This run uses the IHP SG13G2 PDK with a modified .lib file. The gates' delay, capacitance and power values were changed, so the results differ from those of the original IHP SG13G2. The other PDK files (.lef, .gds, wire RC) are unchanged.

--- config.mk ---
export PLATFORM = ihp-sg13g2
export DESIGN_NAME = u_alu_issue
export DESIGN_NICKNAME = d
export VERILOG_FILES = /design/src/rtl/u_alu_issue.sv
export SDC_FILE = /design/constraint.sdc
export NUM_CORES = 1
export LEC_CHECK = 0
export BUFFER_PORTS_ARGS = -buffer_cell sg13g2_buf_2
export CELL_PAD_IN_SITES_DETAIL_PLACEMENT = 0
export CELL_PAD_IN_SITES_GLOBAL_PLACEMENT = 2
export CORE_UTILIZATION = 25
export DETAILED_ROUTE_END_ITERATION = 7
export LIB_FILES = /design/modified/sg13g2_stdcell_typ_1p20V_25C.lib
export PLACE_DENSITY_LB_ADDON = 0.1
export SLEW_MARGIN = 20
export SYNTH_ARGS = -nofsm -noshare
export SYNTH_HDL_FRONTEND = slang
export SYNTH_SLANG_ARGS = --single-unit
--- constraint.sdc ---
create_clock -name clk -period 1.1 [get_ports clk]
set_input_delay 0.055 -clock clk [delete_from_list [all_inputs] [get_ports clk]]
set_output_delay 0.055 -clock clk [all_outputs]
set_load 0.005 [all_outputs]
--- src/rtl/u_alu_issue.sv ---
// u_alu_issue: RV32I issue stage decoding ALU op/operands into a 2-entry skid FIFO
module u_alu_issue #(
    parameter int XLEN  = 32,
    parameter int DEPTH = 2
) (
    input  logic            clk,
    input  logic            rst_n,
    input  logic            in_valid,
    output logic            in_ready,
    input  logic [XLEN-1:0] in_instr,
    input  logic [XLEN-1:0] in_pc,
    input  logic [XLEN-1:0] in_rs1,
    input  logic [XLEN-1:0] in_rs2,
    output logic            out_valid,
    input  logic            out_ready,
    output logic [3:0]      alu_op,
    output logic [XLEN-1:0] alu_i1,
    output logic [XLEN-1:0] alu_i2,
    output logic [2:0]      out_br,
    output logic            out_isbr,
    output logic [XLEN-1:0] out_rs2,
    output logic            out_ill
);
    typedef struct packed {
        logic [3:0]      op;
        logic [XLEN-1:0] i1;
        logic [XLEN-1:0] i2;
        logic [XLEN-1:0] rs2;
        logic [2:0]      br;
        logic            isbr;
        logic            ill;
    } uop_t;

    uop_t            dec;
    uop_t            mem [DEPTH];
    logic            rd_ptr, wr_ptr;
    logic [1:0]      count, count_next;
    logic            push, pop;
    logic [2:0]      f3;
    logic [6:0]      f7;
    logic [XLEN-1:0] imm_i, imm_s, imm_u, shamt;

    assign f3    = in_instr[14:12];
    assign f7    = in_instr[31:25];
    assign imm_i = {{20{in_instr[31]}}, in_instr[31:20]};
    assign imm_s = {{20{in_instr[31]}}, in_instr[31:25], in_instr[11:7]};
    assign imm_u = {in_instr[31:12], 12'b0};
    assign shamt = {27'b0, in_instr[24:20]};

    // decode the incoming instruction into an ALU micro-op
    always_comb begin
        dec     = '0;
        dec.rs2 = in_rs2;
        case (in_instr[6:0])
            7'b0110011: begin
                dec.op  = {in_instr[30], f3};
                dec.i1  = in_rs1;
                dec.i2  = in_rs2;
                dec.ill = !(f7 == 7'b0 || (f7 == 7'b0100000 && (f3 == 3'b000 || f3 == 3'b101)));
            end
            7'b0010011: begin
                dec.i1  = in_rs1;
                dec.i2  = (f3 == 3'b001 || f3 == 3'b101) ? shamt : imm_i;
                dec.op  = {f3 == 3'b101 && f7 == 7'b0100000, f3};
                dec.ill = f3 == 3'b001 ? f7 != 7'b0 :
                          f3 == 3'b101 ? (f7 != 7'b0 && f7 != 7'b0100000) : 1'b0;
            end
            7'b0110111: dec.i2 = imm_u;
            7'b0010111: begin
                dec.i1 = in_pc;
                dec.i2 = imm_u;
            end
            7'b1101111, 7'b1100111: begin
                dec.i1 = in_pc;
                dec.i2 = 32'd4;
            end
            7'b1100011: begin
                dec.isbr = 1'b1;
                dec.br   = f3;
                dec.i1   = in_rs1;
                dec.i2   = in_rs2;
                dec.op   = f3[2:1] == 2'b11 ? 4'b0011 : f3[2:1] == 2'b10 ? 4'b0010 : 4'b1000;
                dec.ill  = f3[2:1] == 2'b01;
            end
            7'b0000011: begin
                dec.i1 = in_rs1;
                dec.i2 = imm_i;
            end
            7'b0100011: begin
                dec.i1 = in_rs1;
                dec.i2 = imm_s;
            end
            default: dec.ill = 1'b1;
        endcase
    end

    assign push       = in_valid && in_ready;
    assign pop        = out_valid && out_ready;
    assign count_next = count + {1'b0, push} - {1'b0, pop};

    // in-order FIFO storage; in_ready registered from post-edge occupancy
    always_ff @(posedge clk or negedge rst_n) begin
        if (!rst_n) begin
            for (int i = 0; i < DEPTH; i++) mem[i] <= '0;
            rd_ptr   <= 1'b0;
            wr_ptr   <= 1'b0;
            count    <= 2'd0;
            in_ready <= 1'b1;
        end else begin
            if (push) begin
                mem[wr_ptr] <= dec;
                wr_ptr      <= !wr_ptr;
            end
            if (pop) rd_ptr <= !rd_ptr;
            count    <= count_next;
            in_ready <= count_next <= 2'd1;
        end
    end

    assign out_valid = count != 2'd0;
    assign alu_op    = mem[rd_ptr].op;
    assign alu_i1    = mem[rd_ptr].i1;
    assign alu_i2    = mem[rd_ptr].i2;
    assign out_rs2   = mem[rd_ptr].rs2;
    assign out_br    = mem[rd_ptr].br;
    assign out_isbr  = mem[rd_ptr].isbr;
    assign out_ill   = mem[rd_ptr].ill;
endmodule

--- ihp-sg13g2_excerpts/config.mk ---
# Some lines of ihp-sg13g2/config.mk
# A value set with ?= is a default, which the design's own settings replace.
export DONT_USE_CELLS += \
sg13g2_lgcp_1 \
sg13g2_sighold \
sg13g2_slgcp_1 \
sg13g2_dfrbp_2
export CORE_MARGIN ?= 17.5
export PLACE_DENSITY ?= 0.65
export MIN_ROUTING_LAYER    ?= Metal2
export MAX_ROUTING_LAYER    ?= Metal5
--- ihp-sg13g2_excerpts/tech.lef ---
# Some lines of ihp-sg13g2/lef/sg13g2_tech.lef
LAYER Metal2
  TYPE ROUTING ;
  DIRECTION VERTICAL ;
  PITCH 0.48 ;
  WIDTH 0.20 ;
END Metal2
LAYER Metal3
  TYPE ROUTING ;
  DIRECTION HORIZONTAL ;
  PITCH 0.42 ;
  WIDTH 0.20 ;
END Metal3
LAYER Metal4
  TYPE ROUTING ;
  DIRECTION VERTICAL ;
  PITCH 0.48 ;
  WIDTH 0.20 ;
END Metal4
LAYER Metal5
  TYPE ROUTING ;
  DIRECTION HORIZONTAL ;
  PITCH 0.42 ;
  WIDTH 0.20 ;
END Metal5
# Some lines of ihp-sg13g2/lef/sg13g2_stdcell.lef
SITE CoreSite
  CLASS CORE ;
  SIZE 0.48 BY 3.78 ;
END CoreSite
--- ihp-sg13g2_excerpts/setRC.tcl ---
# Some lines of ihp-sg13g2/setRC.tcl
# Resistance in kohm and capacitance in pF, per um of wire. Final timing uses extracted values instead.
set_layer_rc -layer Metal2 -resistance 2.53519E-03 -capacitance 1.69121E-04
set_layer_rc -layer Metal3 -resistance 1.54329E-03 -capacitance 1.82832E-04
set_layer_rc -layer Metal4 -resistance 6.31424E-04 -capacitance 1.66454E-04
set_layer_rc -layer Metal5 -resistance 6.84051E-04 -capacitance 8.57431E-05
set_wire_rc -signal -resistance 2.07259E-03 -capacitance 1.73072E-04
set_wire_rc -clock -resistance 2.48603E-03 -capacitance 1.44812E-04
--- ihp-sg13g2_excerpts/modified/cells.lib ---
/* modified .lib: these are not the original PDK's values */
/* An excerpt, not the whole library; the values are the modified ones that the flow read. Cells:
   for some kinds of gate, the type with the most instances after synthesis of the first run. Some
   cells of the worst setup path after layout of the first run are included. Some of that path's
   arcs have their delay table, with only the index points near the path's slews and loads. Of an
   arc's conditions, only those that set its delay on the path are kept. Further tables are
   examples, with their first few index points only. Other cells, attributes and tables are omitted.
   */
/* /design/modified/sg13g2_stdcell_typ_1p20V_25C.lib (modified) */
library (sg13g2_stdcell_typ_1p20V_25C) {
  delay_model : table_lookup;
  capacitive_load_unit (1,pf);
  leakage_power_unit : "1pW";
  time_unit : "1ns";
  voltage_unit : "1V";
  input_threshold_pct_fall : 50;
  input_threshold_pct_rise : 50;
  nom_voltage : 1.2;
  output_threshold_pct_fall : 50;
  output_threshold_pct_rise : 50;
  slew_lower_threshold_pct_fall : 20;
  slew_lower_threshold_pct_rise : 20;
  slew_upper_threshold_pct_fall : 80;
  slew_upper_threshold_pct_rise : 80;
  power_lut_template (POWER_7x7ds1) {
    variable_1 : input_transition_time;
    variable_2 : total_output_net_capacitance;
  }
  lu_table_template (TIMING_DELAY_7x7ds1) {
    variable_1 : input_net_transition;
    variable_2 : total_output_net_capacitance;
  }
  power_lut_template (passive_POWER_7x1ds1) {
    variable_1 : input_transition_time;
  }
  cell (sg13g2_a21oi_1) {
    area : 9.072;
    pin (Y) {
      direction : "output";
      function : "!((A1*A2)+B1)";
      timing () {
        related_pin : "B1";
        timing_sense : negative_unate;
        timing_type : combinational;
        when : "(A1 * !A2)";
        cell_rise (TIMING_DELAY_7x7ds1) {
          index_1 ("0.0966, 0.174, 0.3294");
          index_2 ("0.001, 0.0234, 0.039");
          values ( \
            "0.066471, 0.198201, 0.282669", \
            "0.0818984, 0.229452, 0.314801", \
            "0.10271, 0.285263, 0.378596" \
          );
        }
      }
    }
    pin (A1) {
      direction : "input";
      capacitance : 0.00334545;
    }
    pin (A2) {
      direction : "input";
      capacitance : 0.00338493;
    }
    pin (B1) {
      direction : "input";
      capacitance : 0.0031949;
    }
  }
  cell (sg13g2_a22oi_1) {
    area : 10.8486;
    cell_leakage_power : 198.577;
    pin (Y) {
      direction : "output";
      function : "!((A1*A2)+(B1*B2))";
      timing () {
        related_pin : "B2";
        timing_sense : negative_unate;
        timing_type : combinational;
        when : "(A1 * !A2)";
        cell_fall (TIMING_DELAY_7x7ds1) {
          index_1 ("0.0186, 0.0966");
          index_2 ("0.001, 0.0234");
          values ( \
            "0.0321805, 0.119512", \
            "0.0556608, 0.15849" \
          );
        }
      }
      internal_power () {
        related_pin : "B2";
        rise_power (POWER_7x7ds1) {
          index_1 ("0.0186, 0.0966");
          index_2 ("0.001, 0.0234, 0.039");
          values ( \
            "0.00160567, 0.00175729, 0.00174997", \
            "0.00144136, 0.00161699, 0.00165448" \
          );
        }
      }
    }
    pin (A1) {
      direction : "input";
      capacitance : 0.00344501;
    }
    pin (A2) {
      direction : "input";
      capacitance : 0.00343622;
    }
    pin (B1) {
      direction : "input";
      capacitance : 0.00337204;
    }
    pin (B2) {
      direction : "input";
      capacitance : 0.00334708;
    }
  }
  cell (sg13g2_and2_1) {
    area : 9.072;
    cell_leakage_power : 211.919;
    pin (X) {
      direction : "output";
      function : "(A*B)";
      timing () {
        related_pin : "A";
        timing_sense : positive_unate;
        timing_type : combinational;
        cell_rise (TIMING_DELAY_7x7ds1) {
          index_1 ("0.0186, 0.0966");
          index_2 ("0.001, 0.0234");
          values ( \
            "0.0483972, 0.0986099", \
            "0.0718957, 0.122819" \
          );
        }
      }
    }
    pin (A) {
      direction : "input";
      capacitance : 0.00289852;
    }
    pin (B) {
      direction : "input";
      capacitance : 0.00289118;
    }
  }
  cell (sg13g2_buf_1) {
    area : 7.2576;
    cell_leakage_power : 97.079;
    pin (X) {
      direction : "output";
      function : "A";
      timing () {
        related_pin : "A";
        timing_sense : positive_unate;
        timing_type : combinational;
        cell_rise (TIMING_DELAY_7x7ds1) {
          index_1 ("0.0186, 0.0966, 0.174, 0.3294, 0.6408");
          index_2 ("0.0234, 0.039");
          values ( \
            "0.0680358, 0.0937457", \
            "0.0880445, 0.113796", \
            "0.10076, 0.126462", \
            "0.119595, 0.14525", \
            "0.146915, 0.172349" \
          );
        }
      }
    }
    pin (A) {
      direction : "input";
      capacitance : 0.00194652;
    }
  }
  cell (sg13g2_dfrbpq_1) {
    area : 48.9888;
    cell_leakage_power : 428.833;
    pin (Q) {
      direction : "output";
      function : "IQ";
      timing () {
        related_pin : "CLK";
        timing_sense : non_unate;
        timing_type : rising_edge;
        cell_fall (TIMING_DELAY_7x7ds1) {
          index_1 ("0.0186, 0.0966, 0.174");
          index_2 ("0.001, 0.0234");
          values ( \
            "0.154285, 0.209118", \
            "0.191894, 0.246853", \
            "0.217177, 0.272107" \
          );
        }
      }
    }
    pin (CLK) {
      direction : "input";
      capacitance : 0.00285277;
      internal_power () {
        rise_power (passive_POWER_7x1ds1) {
          index_1 ("0.0186, 0.0966");
          values ( \
            "0.00718042, 0.00692933" \
          );
        }
      }
    }
    pin (D) {
      direction : "input";
      capacitance : 0.00146221;
    }
    pin (RESET_B) {
      direction : "input";
      capacitance : 0.00523926;
    }
    ff (IQ,IQN) {
      clear : "RESET_B'";
      clocked_on : "CLK";
      next_state : "D";
    }
  }
  cell (sg13g2_inv_1) {
    area : 5.4432;
    cell_leakage_power : 45.3623;
    pin (Y) {
      direction : "output";
      function : "!(A)";
      timing () {
        related_pin : "A";
        timing_sense : negative_unate;
        timing_type : combinational;
        cell_rise (TIMING_DELAY_7x7ds1) {
          index_1 ("0.0186, 0.0966");
          index_2 ("0.001, 0.0234, 0.039");
          values ( \
            "0.0183026, 0.0755582, 0.114042", \
            "0.0354517, 0.113367, 0.153384" \
          );
        }
      }
    }
    pin (A) {
      direction : "input";
      capacitance : 0.00329757;
    }
  }
  cell (sg13g2_mux2_1) {
    area : 18.144;
    cell_leakage_power : 243.876;
    pin (X) {
      direction : "output";
      function : "(!S*A0)+(S*A1)";
      timing () {
        related_pin : "A0";
        timing_sense : positive_unate;
        timing_type : combinational;
        cell_rise (TIMING_DELAY_7x7ds1) {
          index_1 ("0.0186, 0.0966");
          index_2 ("0.001, 0.0234, 0.039");
          values ( \
            "0.043547, 0.0824729, 0.10694", \
            "0.0631221, 0.102231, 0.126752" \
          );
        }
      }
      internal_power () {
        related_pin : "S";
        rise_power (POWER_7x7ds1) {
          index_1 ("0.0186, 0.0966");
          index_2 ("0.001, 0.0234, 0.039");
          values ( \
            "0.0084414, 0.00879535, 0.00882093", \
            "0.00835645, 0.00869246, 0.00874677" \
          );
        }
      }
    }
    pin (A0) {
      direction : "input";
      capacitance : 0.00255811;
    }
    pin (A1) {
      direction : "input";
      capacitance : 0.00265384;
    }
    pin (S) {
      direction : "input";
      capacitance : 0.00464629;
    }
  }
  cell (sg13g2_nand2_1) {
    area : 7.2576;
    cell_leakage_power : 99.9321;
    pin (Y) {
      direction : "output";
      function : "!(A*B)";
    }
    pin (A) {
      direction : "input";
      capacitance : 0.00320338;
    }
    pin (B) {
      direction : "input";
      capacitance : 0.00330571;
    }
  }
  cell (sg13g2_nand2b_1) {
    area : 9.072;
    pin (Y) {
      direction : "output";
      function : "!(!A_N*B)";
      timing () {
        related_pin : "B";
        timing_sense : negative_unate;
        timing_type : combinational;
        cell_fall (TIMING_DELAY_7x7ds1) {
          index_1 ("0.0186, 0.0966");
          index_2 ("0.0234, 0.039");
          values ( \
            "0.0834788, 0.123771", \
            "0.105819, 0.146694" \
          );
        }
      }
    }
    pin (A_N) {
      direction : "input";
      capacitance : 0.00248882;
    }
    pin (B) {
      direction : "input";
      capacitance : 0.00335816;
    }
  }
  cell (sg13g2_nor2_1) {
    area : 7.2576;
    cell_leakage_power : 90.3866;
    pin (Y) {
      direction : "output";
      function : "!(A+B)";
    }
    pin (A) {
      direction : "input";
      capacitance : 0.00285824;
    }
    pin (B) {
      direction : "input";
      capacitance : 0.00274392;
    }
  }
  cell (sg13g2_nor2b_1) {
    area : 9.072;
    pin (Y) {
      direction : "output";
      function : "!(A+!B_N)";
      timing () {
        related_pin : "A";
        timing_sense : negative_unate;
        timing_type : combinational;
        cell_rise (TIMING_DELAY_7x7ds1) {
          index_1 ("0.0186, 0.0966, 0.174");
          index_2 ("0.001, 0.0234, 0.039");
          values ( \
            "0.0339091, 0.161364, 0.247926", \
            "0.0559239, 0.195226, 0.281897", \
            "0.0677916, 0.22733, 0.315369" \
          );
        }
      }
    }
    pin (A) {
      direction : "input";
      capacitance : 0.00274807;
    }
    pin (B_N) {
      direction : "input";
      capacitance : 0.00212997;
    }
  }
  cell (sg13g2_o21ai_1) {
    area : 9.072;
    cell_leakage_power : 106.378;
    pin (Y) {
      direction : "output";
      function : "!((A1+A2)*B1)";
      timing () {
        related_pin : "A1";
        timing_sense : negative_unate;
        timing_type : combinational;
        cell_rise (TIMING_DELAY_7x7ds1) {
          index_1 ("0.0186, 0.0966, 0.174");
          index_2 ("0.001, 0.0234");
          values ( \
            "0.0568153, 0.190083", \
            "0.0810461, 0.217627", \
            "0.0968014, 0.2412" \
          );
        }
      }
    }
    pin (A1) {
      direction : "input";
      capacitance : 0.00343898;
    }
    pin (A2) {
      direction : "input";
      capacitance : 0.00340741;
    }
    pin (B1) {
      direction : "input";
      capacitance : 0.00327382;
    }
  }
  cell (sg13g2_or4_1) {
    area : 14.5152;
    cell_leakage_power : 100.528;
    pin (X) {
      direction : "output";
      function : "(A+B+C+D)";
      timing () {
        related_pin : "A";
        timing_sense : positive_unate;
        timing_type : combinational;
        cell_rise (TIMING_DELAY_7x7ds1) {
          index_1 ("0.0186, 0.0966");
          index_2 ("0.001, 0.0234");
          values ( \
            "0.045934, 0.0932899", \
            "0.0752284, 0.12248" \
          );
        }
      }
    }
    pin (A) {
      direction : "input";
      capacitance : 0.00305366;
    }
    pin (B) {
      direction : "input";
      capacitance : 0.00294664;
    }
    pin (C) {
      direction : "input";
      capacitance : 0.00290798;
    }
    pin (D) {
      direction : "input";
      capacitance : 0.0028111;
    }
  }
  cell (sg13g2_xnor2_1) {
    area : 14.5152;
    cell_leakage_power : 292.15;
    pin (Y) {
      direction : "output";
      function : "!(A^B)";
      timing () {
        related_pin : "A";
        timing_sense : non_unate;
        timing_type : combinational;
        cell_rise (TIMING_DELAY_7x7ds1) {
          index_1 ("0.0186, 0.0966");
          index_2 ("0.001, 0.0234, 0.039");
          values ( \
            "0.0391652, 0.134219, 0.19897", \
            "0.0589952, 0.15738, 0.222393" \
          );
        }
      }
    }
    pin (A) {
      direction : "input";
      capacitance : 0.00640884;
    }
    pin (B) {
      direction : "input";
      capacitance : 0.00580067;
    }
  }
}
(results with the modified .lib)
After elaboration in Yosys (flattened, before gate mapping)

Cells that the tools add are included.

Add/sub/neg operators: 2
$lt $le $gt $ge: 4
Equal/unequal tests: 16
Multiplexer cells: 16
Bitwise logic cells: 2
Reductions and logical operators: 22

Operator list:

| operator           | count |
|---|---|
| $mux 105           | 4 |
| $bwmux 210         | 1 |
| $pmux 32 s6        | 1 |
| $demux 105 s1      | 1 |
| $pmux 32 s2        | 1 |
| $mux 32            | 1 |
| $eq 7x6->1 const B | 4 |
| $eq 7x7->1 const B | 3 |
| $eq 7x5->1 const B | 2 |
| $mux 4             | 3 |
| $pmux 4 s3         | 1 |
| $eq 7x2->1 const B | 1 |
| $logic_not 7->1    | 1 |
| $ne 7x6->1 const B | 1 |
| $reduce_bool 7->1  | 1 |
| $logic_and 1x1->1  | 6 |
| $reduce_or 2->1    | 3 |
| $reduce_or 6->1    | 1 |
| $reduce_or 5->1    | 1 |
| $eq 2x2->1 const B | 2 |
| $ge 2x2->1 const B | 2 |
| $not 1->2          | 2 |
| $pmux 1 s4         | 1 |
| $eq 3x1->1 const B | 1 |
| other kinds (12)   | 17 |

Bits in registers: 215
Input bits: 132
Output and inout bits: 107
Word-level logic and storage cells: 80

Depth between registers and ports, before layout

Gate-level depths: netlist of the first run.

Depth in word-level cells: 7
Mapped depth: 8
Gate-level depth less buffers: 5

Least setup slack after synthesis of the first run

Ideal clock, no wire load.

Kind: register to register
Start: reg in_ready
End: reg mem[1] in the netlist's numbering
Library setup time: 0.117 ns
Arrival: 0.669 ns
Slack: 0.314 ns
Cell stages (with the launch flop): 8
Path through: dfrbpq_1 nor2b_1 buf_2 and2_1 buf_1 buf_1 buf_1 mux2_1

Word-level cells in the longest chain between the ends: 1

Ends and longest elaborated chain:

| what                          | line | source |
|---|---|---|
| start, declared               | 9    | `output logic in_ready,` |
| start signal, assigned        | 108  | `in_ready <= 1'b1;` |
| start signal, assigned        | 116  | `in_ready <= count_next <= 2'd1;` |
| $logic_and 1x1->1             | 97   | `assign push = in_valid && in_ready;` |
| end signal, assigned by index | 111  | `mem[wr_ptr] <= dec;` |
| end, declared                 | 35   | `uop_t mem [DEPTH];` |

Every way passes these cells.
A chain may end at the register's enable or synchronous reset.

Worst setup path after layout of the first run

Start: reg in_ready
End: reg mem[172] in the netlist's numbering

The elaborated chain is that of the path after synthesis.

Cells and area after synthesis of the first run, for the excerpt's cell types

Cells by type:

| library cell                  | count | area (µm²) |
|---|---|---|
| dfrbpq_1                      | 215   | 10532.6 |
| mux2_1                        | 160   | 2903.0 |
| a22oi_1                       | 106   | 1150.0 |
| a21oi_1                       | 72    | 653.2 |
| nor2_1                        | 71    | 515.3 |
| nand2_1                       | 69    | 500.8 |
| o21ai_1                       | 60    | 544.3 |
| buf_1                         | 56    | 406.4 |
| inv_1                         | 47    | 255.8 |
| nand2b_1                      | 9     | 81.6 |
| nor2b_1                       | 6     | 54.4 |
| xnor2_1                       | 4     | 58.1 |
| and2_1                        | 3     | 27.2 |
| or4_1                         | 2     | 29.0 |
| types not in the excerpt (15) | 51    | 604.2 |
| total                         | 931   | 18316.0 |

Slew, load and delay along the final worst setup path of the first run

Extracted parasitics: loads include the wires, and delays are computed at the effective capacitance, not at the whole load.

Kind: register to register
Clock arrival at the launching flip-flop: 0.1578 ns

Arc by arc:

| library cell | arc      | transitions  | wire delay to the input (ns) | input transition (ns) | fanout | load (pF) | cell delay (ns) | arrival at the output (ns) |
|---|---|---|---|---|---|---|---|---|
| dfrbpq_1     | CLK to Q | rise to fall | 0.0000                       | 0.0147                | 2      | 0.0083    | 0.1702          | 0.3279 |
| nor2b_1      | A to Y   | fall to rise | 0.0001                       | 0.0343                | 1      | 0.0035    | 0.0529          | 0.3809 |
| buf_1        | A to X   | rise to rise | 0.0000                       | 0.0475                | 5      | 0.0271    | 0.0810          | 0.4619 |
| nand2b_1     | B to Y   | rise to fall | 0.0011                       | 0.0686                | 7      | 0.0329    | 0.1222          | 0.5853 |
| a21oi_1      | B1 to Y  | fall to rise | 0.0007                       | 0.1236                | 4      | 0.0219    | 0.1998          | 0.7857 |
| buf_1        | A to X   | rise to rise | 0.0004                       | 0.1955                | 5      | 0.0334    | 0.1195          | 0.9056 |
| a22oi_1      | B2 to Y  | rise to fall | 0.0006                       | 0.0840                | 1      | 0.0040    | 0.0652          | 0.9714 |

Arrival: 0.9715 ns
Required time: 1.1315 ns
Slack: 0.1600 ns

(results with the modified .lib)
==> impl_metrics.py, run 1 <==
metrics = {
    "outcome": {
        "outcome": "complete, no violations",
    },
    "logic_synthesis": {
        "yosys_warnings": 1,
        "synth_area_mm2": 0.01832,
        "synth-simple-area-share_pct": 7.846,
        "synthMuxAreaShare_pct": 15.85,
        "ys_seq_area_share_pct": 57.50,
        "synth_nets": 1063,
        "synth_xor_area_share_pct": 0.3962,
        "synth_comb_area_leader": "multiplexers",
        "yosys.area.top_type": "dfrbpq_1",
        "ys_ff_latch": 215,
        "syn_avg_cell_area_um2": 19.68,
        "yosysUniqueCellTypes": 29,
        "ys_top_cells_by_area": "dfrbpq_1, mux2_1, a22oi_1",
        "yosysTopAreaCellShare_pct": 57.50,
        "synth-compound-area-share_pct": 13.12,
        "syn_inst": 931,
    },
    "timing": {
        "fin_ws_ns": 0.1600,
        "tightest_slew_ns": 0.2077,
        "drv_fanout": 0,
        "rsz0062_at_grt": "false",
        "hold_viol": 0,
        "finalSetupViolCount": 0,
        "maxSlewViolCount": 0,
        "relSlewSlack_pct": 91.72,
        "finalClockSkew_ns": 0.004360,
        "timing.final.crit_share_pct": 85.45,
        "fmax_ghz": 1.064,
        "finalCriticalPeriod_ns": 0.9400,
    },
    "cells_and_area": {
        "area_growth_pct": 23.42,
        "seq_area_mm2": 0.01053,
        "final_area_mm2": 0.02261,
        "fillers": 4797,
        "multi_input_comb_area_mm2": 0.006820,
        "drive_above_1_share_pct": 24.73,
        "finalNetCount": 1434,
        "antennaDiodeCount": 0,
        "final_cells": 1302,
    },
    "global_routing": {
        "grt_pass1_vias": 8987,
        "antenna_found_initial": 0,
        "grt.overflow.total": 0,
        "grt_util_all_layers_pct": 6.802,
        "grt_pass1_wl_mm": 71.46,
        "grt_max_degree": 9,
    },
    "place": {
        "dpl_worst_slack_ns": -0.001590,
        "dpl-instance-area_mm2": 0.02114,
        "dp_cells": 1264,
        "io_buffers": 238,
        "gp_congestion": 0.5349,
        "dp.final_hpwl_mm": 40.08,
    },
    "pwr": {
        "p_sw_mw": 7.421,
        "ir_drop_mv": 10.91,
        "power.density_mw_per_mm2": 1041,
        "p_leak_nw": 3315,
        "power_mw": 23.53,
        "internal_power_mw": 16.11,
        "p_seq_share_pct": 46.0,
        "switching_share_pct": 31.53,
        "combinationalPowerShare_pct": 33.3,
        "pwr-share-clk_pct": 20.7,
    },
    "worst_setup_path": {
        "critPathBufInv": 2,
        "critPathMaxStageDelay_ns": 0.20,
        "arrival_ns": 0.97,
        "timing.critical_path.mode_cell": "buf_1",
        "r2r_cells": 6,
        "r2r_setup_slack_ns": 0.16,
        "critPathTopFamily": "compound AO/OA/AOI/OAI gates",
        "critPathKind": "reg2reg",
        "cp_cell_sequence": "nor2b_1 > buf_1 > nand2b_1 > a21oi_1 > buf_1 > a22oi_1",
        "cp.required_ns": 1.13,
        "cp-endpoint": "mem[172]",
        "crit_fanout": 7,
        "crit_path_end_kind": "register",
        "r2r_end": "mem[172]",
        "cp-startpoint": "in_ready",
        "r2r-start": "in_ready",
        "start_kind": "register",
        "slowest_stage": "a21oi_1",
        "cp.depth": 6,
    },
    "floorplanning": {
        "dieArea_mm2": 0.09345,
        "die_h_um": 305.7,
        "num_rows": 71,
        "die_x_um": 305.7,
        "tap-cell-count": 0,
        "initial_core_util_pct": 25.26,
        "core_region_area_mm2": 0.07253,
        "io_pins": 239,
    },
    "route": {
        "wire_per_inst_um": 38.11,
        "metal4_wirelength_um": 317,
        "dr_wl_metal3_mm": 24.27,
        "ant_nets": 0,
        "drc": 0,
        "drt-initial-drc-count": 260,
        "top_layer": "Metal4",
        "wl_mm": 49.62,
        "vias_per_cell": 6.111,
        "num_vias": 7956,
        "wl_metal2_mm": 25.03,
        "drt_first_pass_iters": 4,
    },
    "clocking": {
        "cts_buffer_depth": 3,
        "cts_tree": "built",
        "ctsHtreeMaxLevel": 2,
        "cts.sinks": 215,
        "cts_made_buffers": 32,
        "clk_latency_ns": 0.16,
        "root_buffer": "buf_8",
        "cts.clk_slew.worst_paths_ns": 0.02,
    },
    "min_path": {
        "hold_class": "in2reg",
    },
    "flow_run": {
        "cap_violations": 0,
    },
}
area by class of cell:
class                           instances  area share [%]
Timing Repair Buffer                  420           15.91
Multi-Input combinational cell        586           30.16
Clock buffer                           34           6.203
Inverter                               47           1.131
Sequential cell                       215           46.59
cell usage in the layout, fill, tap and decap left out, drive strengths merged:
cell type and instances:
buf 450, dfrbpq 215, mux2 160, a22oi 106
a21oi 72, nor2 72, nand2 69, o21ai 60
inv 47, nand2b 9, nor2b 6, nand3 4
xnor2 4, dlygate4sd3 4, nor4 4, nor3 4
nand3b 3, and2 3, a221oi 3, or4 2
and4 2, or2 1, a21o 1, xor2 1
cell usage after synthesis:
cell type,count
buf_4,3
nand2_1,69
a221oi_1,3
buf_1,56
dfrbpq_1,215
buf_8,3
buf_2,21
a21o_1,1
nor4_2,1
and4_1,2
nor2_2,1
nor3_2,2
nor2b_1,6
nand3_1,4
xnor2_1,4
or4_1,2
a21oi_1,72
xor2_1,1
nor4_1,3
nand2b_1,9
nor3_1,2
nand3b_1,3
mux2_1,160
o21ai_1,60
inv_1,47
nor2_1,71
a22oi_1,106
and2_1,3
or2_1,1
flip-flops by register name (all words and copies together), names as in the netlist:
name and flops:
mem 210, count 2, in_ready 1, rd_ptr 1
wr_ptr 1
routing by layer:
metal / track usage [%] / up-vias
Metal1: - / 4189
Metal2: 15.45 / 3741
Metal3: 12.03 / 26
Metal4: 0 / 0
Metal5: 0 / -
worst min path at each step:
stage / start / to / cells past startpoint
2_1_floorplan: in_rs2[0] / mem[110] / 1
3_3_place_gp: in_rs2[25] / mem[135] / 2
3_5_place_dp: in_rs2[23] / mem[133] / 2
4_1_cts: in_rs2[20] / mem[130] / 2
5_1_grt: in_rs2[20] / mem[130] / 2
6_report: in_rs2[27] / mem[137] / 2
stage by stage:
stage	hold WS [ns]	util, %	TNS, ns
finish	0.02952	31.18	0
CTS	0.001501	31.17	0
floorplan	0.1427	-	0
global placement	0.1913	29.14	-0.02946
global route	0.0001779	31.18	0
detailed placement	0.1937	29.15	-0.001590
worst register-to-register path: cells and delay by family (launching register included):
family	cells	stage delay [ns]
DFF	1	0.17
buffers and inverters	2	0.20
AOI/OAI and AO/OA	2	0.27
and+or+nand+nor	2	0.17
kinds of logic (layout without fill, tap and decap cells):
family	count (synthesis)	in the layout
mux	160	160
flops	215	215
buf+inv	130	501
simple gates	179	179
xor+xnor	5	5
compound gates	242	242
power groups by stage:
stage          Clock (mW)  Combinational, mW  Sequential (mW)
2_1_floorplan           0               4.77             10.5
3_3_place_gp            0               8.13             10.9
3_5_place_dp            0               8.12             10.9
4_1_cts              4.96               8.17             10.9
5_1_grt              5.27               8.96             11.1
6_report             4.86               7.84             10.8
timing repair:
item | 4_1_cts | 5_1_grt
endpoints found under the setup margin | 0 | 1
gates resized for setup | 0 | 1
hold buffers | 4 | 0
endpoints found under the hold margin | 6 | 0
setup buffers | 0 | 0
Note: power is estimated with default switching activity, not from simulation.
==> run 2: changes to the inputs <==
--- a/config.mk
+++ b/config.mk
@@ -10,6 +10,7 @@
 export CELL_PAD_IN_SITES_GLOBAL_PLACEMENT = 2
 export CORE_UTILIZATION = 25
 export DETAILED_ROUTE_END_ITERATION = 7
+export HOLD_SLACK_MARGIN = 0.12
 export LIB_FILES = /design/modified/sg13g2_stdcell_typ_1p20V_25C.lib
 export PLACE_DENSITY_LB_ADDON = 0.1
 export SLEW_MARGIN = 20
(results with the modified .lib)
==> run 2 against run 1 <==
Effect of this change: critical path depth increased by 4; critical endpoint is now mem[76]; sequential share of layout area is 2.2 points lower; register-to-register slack about the same; largest cell class unchanged; core utilization grew 1.5 points; global-route usage increased by 0.063 points; power up 0.42%; largest power group unchanged.
==> impl_metrics.py, run 2 (synthesized netlist as in run 1, its figures left out) <==
metrics = {
    "cells_and_area": {
        "antennaDiodeCount": 0,
        "layout_common_cells": "buf_2, dfrbpq_1, mux2_1",
        "finalNetCount": 1502,
        "final_util_pct": 32.71,
        "final_common_cell": "buf_2",
        "fillers": 4729,
        "area_growth_pct": 29.48,
        "drive_above_1_share_pct": 23.50,
        "largest_reg_flops": 210,
        "top_register": "mem",
        "final_area_mm2": 0.02372,
        "reg_top3": "mem x210, count x2",
    },
    "place": {
        "gp_congestion": 0.5349,
        "io_buffers": 238,
        "dp.final_hpwl_mm": 40.08,
        "dpl-instance-area_mm2": 0.02114,
    },
    "clocking": {
        "cts_tree": "built",
        "cts.clk_slew.worst_paths_ns": 0.02,
        "cts_made_buffers": 32,
        "clk_latency_ns": 0.16,
        "cts_buffer_depth": 3,
        "cts.sinks": 215,
        "root_buffer": "buf_8",
        "ctsHtreeMaxLevel": 2,
    },
    "timing": {
        "finalSetupViolCount": 0,
        "fmax_ghz": 0.9814,
        "finalClockSkew_ns": 0.004186,
        "drv_fanout": 0,
        "relSlewSlack_pct": 91.97,
        "fin_setup_tns_ns": 0,
        "rsz0062_at_grt": "false",
        "timing.final.crit_share_pct": 92.63,
        "tightest_slew_ns": 0.2014,
        "finalCriticalPeriod_ns": 1.019,
        "hold_viol": 0,
        "maxSlewViolCount": 0,
    },
    "worst_setup_path": {
        "crit_path_end_kind": "register",
        "critPathKind": "in2reg",
        "start_kind": "input pin",
        "crit_fanout": 6,
        "arrival_ns": 1.05,
        "cp.required_ns": 1.14,
    },
    "flow_run": {
        "cap_violations": 0,
    },
    "floorplanning": {
        "die_x_um": 305.7,
        "dieArea_mm2": 0.09345,
        "die_h_um": 305.7,
        "io_pins": 239,
        "initial_core_util_pct": 25.26,
        "num_rows": 71,
        "tap-cell-count": 0,
        "core_region_area_mm2": 0.07253,
    },
    "global_routing": {
        "grt_pass1_vias": 9254,
        "grt_pass1_wl_mm": 72.53,
        "grt_max_degree": 9,
        "grt.overflow.total": 0,
        "grt_util_all_layers_pct": 6.865,
        "antenna_found_initial": 0,
    },
    "route": {
        "vias_per_cell": 6.003,
        "metal4_wirelength_um": 357,
        "dr_wl_metal3_mm": 24.33,
        "drt_first_pass_iters": 4,
        "wire_per_inst_um": 36.53,
        "num_vias": 8224,
        "drc": 0,
        "drt-initial-drc-count": 248,
        "wl_mm": 50.04,
        "ant_nets": 0,
        "wl_metal2_mm": 25.36,
    },
    "pwr": {
        "ir_drop_mv": 10.91,
        "p_sw_mw": 7.445,
        "p_leak_nw": 3264,
        "power.density_mw_per_mm2": 996.2,
        "p_seq_share_pct": 45.8,
        "power_mw": 23.63,
        "combinationalPowerShare_pct": 33.6,
        "internal_power_mw": 16.18,
        "switching_share_pct": 31.50,
        "pwr-share-clk_pct": 20.6,
    },
    "min_path": {
        "hold_class": "in2reg",
    },
    "outcome": {
        "outcome": "complete, no violations",
    },
}
-- run 2: changes by cell type in the layout (fill, tap and decap cells not counted) --
cell,delta
dlygate4sd3_1,+68
-- run 2: timing repair --
| item | 4_1_cts | 5_1_grt |
|---|---|---|
| hold endpoints to repair | 142 | 1 |
| setup buffers | 0 | 0 |
| hold buffers | 71 | 1 |
| resized for setup | 0 | 1 |
| setup endpoints to repair | 0 | 1 |
-- run 2: cell type report --
cell class / count / area, µm² / area share [%]
Sequential cell: 215 / 10530 / 44.41
Multi-Input combinational cell: 586 / 6820 / 28.75
Clock buffer: 34 / 1403 / 5.912
Timing Repair Buffer: 488 / 4708 / 19.85
Inverter: 47 / 255.8 / 1.078
-- run 2: stage by stage --
| stage | setup slack [ns] | instances | hold slack, ns |
|---|---|---|---|
| 2_1_floorplan | 0.3137 | 931 | 0.1427 |
| 3_3_place_gp | -0.01083 | 1263 | 0.1913 |
| 3_5_place_dp | -0.001590 | 1264 | 0.1937 |
| 4_1_cts | 0.04810 | 1369 | 0.1204 |
| 5_1_grt | 0.01774 | 1370 | 0.1241 |
| 6_report | 0.08107 | 1370 | 0.1352 |
-- run 2: layer usage --
| layer | vias to the layer above | GRT usage (%) | share of wire (%) |
|---|---|---|---|
| Metal1 | 4329 | - | - |
| Metal2 | 3860 | 15.70 | 51 |
| Metal4 | 0 | 0 | 0.71 |
| Metal5 | - | 0 | 0 |
| Metal3 | 35 | 12.05 | 49 |
-- run 2: power by group through the flow --
stage | Clock [mW] | Sequential [mW] | Combinational, mW
detailed placement | 0 | 10.9 | 8.12
global route | 5.27 | 11.1 | 9.06
global placement | 0 | 10.9 | 8.13
finish | 4.86 | 10.8 | 7.94
CTS | 4.96 | 10.9 | 8.26
floorplan | 0 | 10.5 | 4.77
-- run 2: path summary, 6_finish.rpt --
| path | slack [ns] | depth (start not counted) | end | startpoint |
|---|---|---|---|---|
| worst max-delay path | 0.08 | 10 | mem[76] | in_instr[3] |
| worst min-delay path | 0.14 | 3 | mem[75] | in_rs1[6] |
| worst max register to register | 0.16 | 6 | mem[172] | in_ready |
| worst min register to register | 0.26 | 2 | mem[41] | mem[41] |
| max in group asynchronous | 0.40 | 5 | count[1] | rst_n |
| min in group asynchronous | 0.31 | 2 | mem[188] | rst_n |
-- run 2: worst max-delay path: stages --
cell and delay, ns:
buf_2 0.03, nand3b_1 0.13, buf_1 0.08, nor2_2 0.06, and2_1 0.18, buf_2 0.10
buf_1 0.05, a22oi_1 0.05, dlygate4sd3_1 0.24, a21oi_1 0.07
==> run 3: changes to the inputs <==
--- a/config.mk
+++ b/config.mk
@@ -13,6 +13,7 @@
 export HOLD_SLACK_MARGIN = 0.12
 export LIB_FILES = /design/modified/sg13g2_stdcell_typ_1p20V_25C.lib
 export PLACE_DENSITY_LB_ADDON = 0.1
+export REMOVE_ABC_BUFFERS = 1
 export SLEW_MARGIN = 20
 export SYNTH_ARGS = -nofsm -noshare
 export SYNTH_HDL_FRONTEND = slang
(results with the modified .lib)
==> run 3 against run 2 <==
Effect of this change: worst setup slack gained 0.033 ns; worst hold slack worse by 0.0012 ns; non-clock buffer count shrank 14; die area stayed put; final cell count decreased by 1.0%; power up 0.13%; wire length fell by 1.0%.
==> impl_metrics.py, run 3 (synthesized netlist as in run 1, its figures left out) <==
metrics = {
    "floorplanning": {
        "die_x_um": 305.7,
        "die_h_um": 305.7,
        "initial_core_util_pct": 25.26,
        "num_rows": 71,
        "dieArea_mm2": 0.09345,
        "tap-cell-count": 0,
        "io_pins": 239,
        "core_region_area_mm2": 0.07253,
    },
    "route": {
        "ant_nets": 0,
        "num_vias": 8130,
        "drt-initial-drc-count": 300,
        "drt_first_pass_iters": 5,
        "drc": 0,
        "wire_per_inst_um": 36.53,
        "vias_per_cell": 5.996,
        "wl_mm": 49.54,
    },
    "worst_setup_path": {
        "critPathKind": "in2reg",
        "start_kind": "input pin",
        "arrival_ns": 1.02,
        "critPathBufInv": 5,
        "crit_fanout": 8,
        "critPathTopFamily": "buffers and inverters",
        "slowest_stage": "dlygate4sd3_1",
        "cp_cell_sequence": "dlygate4sd3_1 > buf_2 > buf_1 > nor4_2 > buf_1 > buf_1 > a22oi_1 > a22oi_1",
        "critPathMaxStageDelay_ns": 0.22,
        "crit_path_end_kind": "register",
        "timing.critical_path.mode_cell": "buf_1",
        "cp.required_ns": 1.13,
    },
    "timing": {
        "fin_ws_ns": 0.1141,
        "drv_fanout": 0,
        "timing.final.crit_share_pct": 89.63,
        "maxSlewViolCount": 0,
        "tightest_slew_ns": 0.2100,
        "relSlewSlack_pct": 91.62,
        "hold_viol": 0,
        "finalSetupViolCount": 0,
        "rsz0062_at_grt": "false",
        "finalCriticalPeriod_ns": 0.9859,
        "hold_slack_ns": 0.1340,
        "fmax_ghz": 1.014,
        "finalClockSkew_ns": 0.008871,
    },
    "cells_and_area": {
        "top_register": "mem",
        "area_growth_pct": 28.60,
        "antennaDiodeCount": 0,
        "final_area_mm2": 0.02356,
        "final_common_cell": "buf_2",
        "layout_common_cells": "buf_2, dfrbpq_1, mux2_1",
        "fillers": 4777,
        "largest_reg_flops": 210,
        "final_util_pct": 32.48,
        "final_cells": 1356,
        "finalNetCount": 1488,
        "reg_top3": "mem x210, count x2",
        "drive_above_1_share_pct": 22.79,
    },
    "global_routing": {
        "grt.overflow.total": 0,
        "grt_util_all_layers_pct": 6.886,
        "antenna_found_initial": 0,
        "grt_pass1_wl_mm": 72.96,
        "grt_pass1_vias": 9375,
        "grt_max_degree": 9,
    },
    "place": {
        "dpl-instance-area_mm2": 0.02106,
        "gp_congestion": 0.5386,
        "dp_cells": 1256,
        "io_buffers": 238,
        "dp.final_hpwl_mm": 39.25,
        "dpl_worst_slack_ns": 0.02828,
    },
    "clocking": {
        "clk_latency_ns": 0.16,
        "ctsHtreeMaxLevel": 2,
        "cts_tree": "built",
        "root_buffer": "buf_8",
        "cts.sinks": 215,
        "cts_made_buffers": 32,
        "cts.clk_slew.worst_paths_ns": 0.01,
        "cts_buffer_depth": 3,
    },
    "outcome": {
        "outcome": "complete, no violations",
    },
    "pwr": {
        "power.density_mw_per_mm2": 1004,
        "p_leak_nw": 3261,
        "ir_drop_mv": 33.54,
    },
    "min_path": {
        "hold_class": "in2reg",
    },
    "flow_run": {
        "cap_violations": 0,
    },
}
run 3: cell count changes in the layout (fill, tap and decap cells not counted):
| cell | previous run | this run |
|---|---|---|
| nor4_1 | 3 | 1 |
| buf_1 | 133 | 139 |
| nor4_2 | 1 | 3 |
| buf_2 | 283 | 269 |
| dlygate4sd3_1 | 72 | 66 |
| dfrbpq_2 | 1 | 0 |
| dfrbpq_1 | 214 | 215 |
run 3: through the flow:
step	total power, mW	TNS (ns)
global route	25.56	0
floorplan	15.09	-271.55
global placement	19.07	0
finish	23.66	0
CTS	24.15	0
detailed placement	19.06	0
run 3: worst min-delay path: stages:
cell     delay (ns)
buf_2          0.04
a22oi_1        0.08
a22oi_1        0.06
run 3: path summary, 6_finish.rpt:
check                                   from  endpoint  slack [ns]  cells past startpoint
min in group asynchronous              rst_n  mem[176]        0.22                      2
worst min-delay path            in_instr[18]   mem[55]        0.13                      3
worst max-delay path             in_instr[2]  mem[168]        0.11                      8
worst max register to register      in_ready   mem[74]        0.18                      7
worst min register to register        mem[3]    mem[3]        0.25                      2
max in group asynchronous              rst_n   mem[16]        0.61                      4
run 3: routing by layer:
metal	part of all wire, %	wire (µm)	global-route usage (%)
Metal3	50	24860	12.55
Metal2	49	24440	15.18
Metal4	0.49	242	0
Metal5	0	0	0
run 3: repair_timing:
item	CTS	global route
hold buffers	66	0
gates resized for setup	0	2
endpoints found under the setup margin	0	37
endpoints found under the hold margin	144	0
setup buffers	0	0
run 3: area by class of cell:
| type | instances | area (µm²) | share of cell area [%] |
|---|---|---|---|
| repair buffers | 474 | 4527 | 19.21 |
| flip-flops and latches | 215 | 10530 | 44.71 |
| clock buffers | 34 | 1403 | 5.953 |
| multi-input cells | 586 | 6842 | 29.04 |
| inverters | 47 | 255.8 | 1.086 |
run 3: power by group:
part	internal (mW)	total (mW)	switching (mW)
combinational	3.74	8.01	4.27
sequential	9.85	10.8	0.966
clock	2.57	4.84	2.27
total	16.2	23.7	7.50
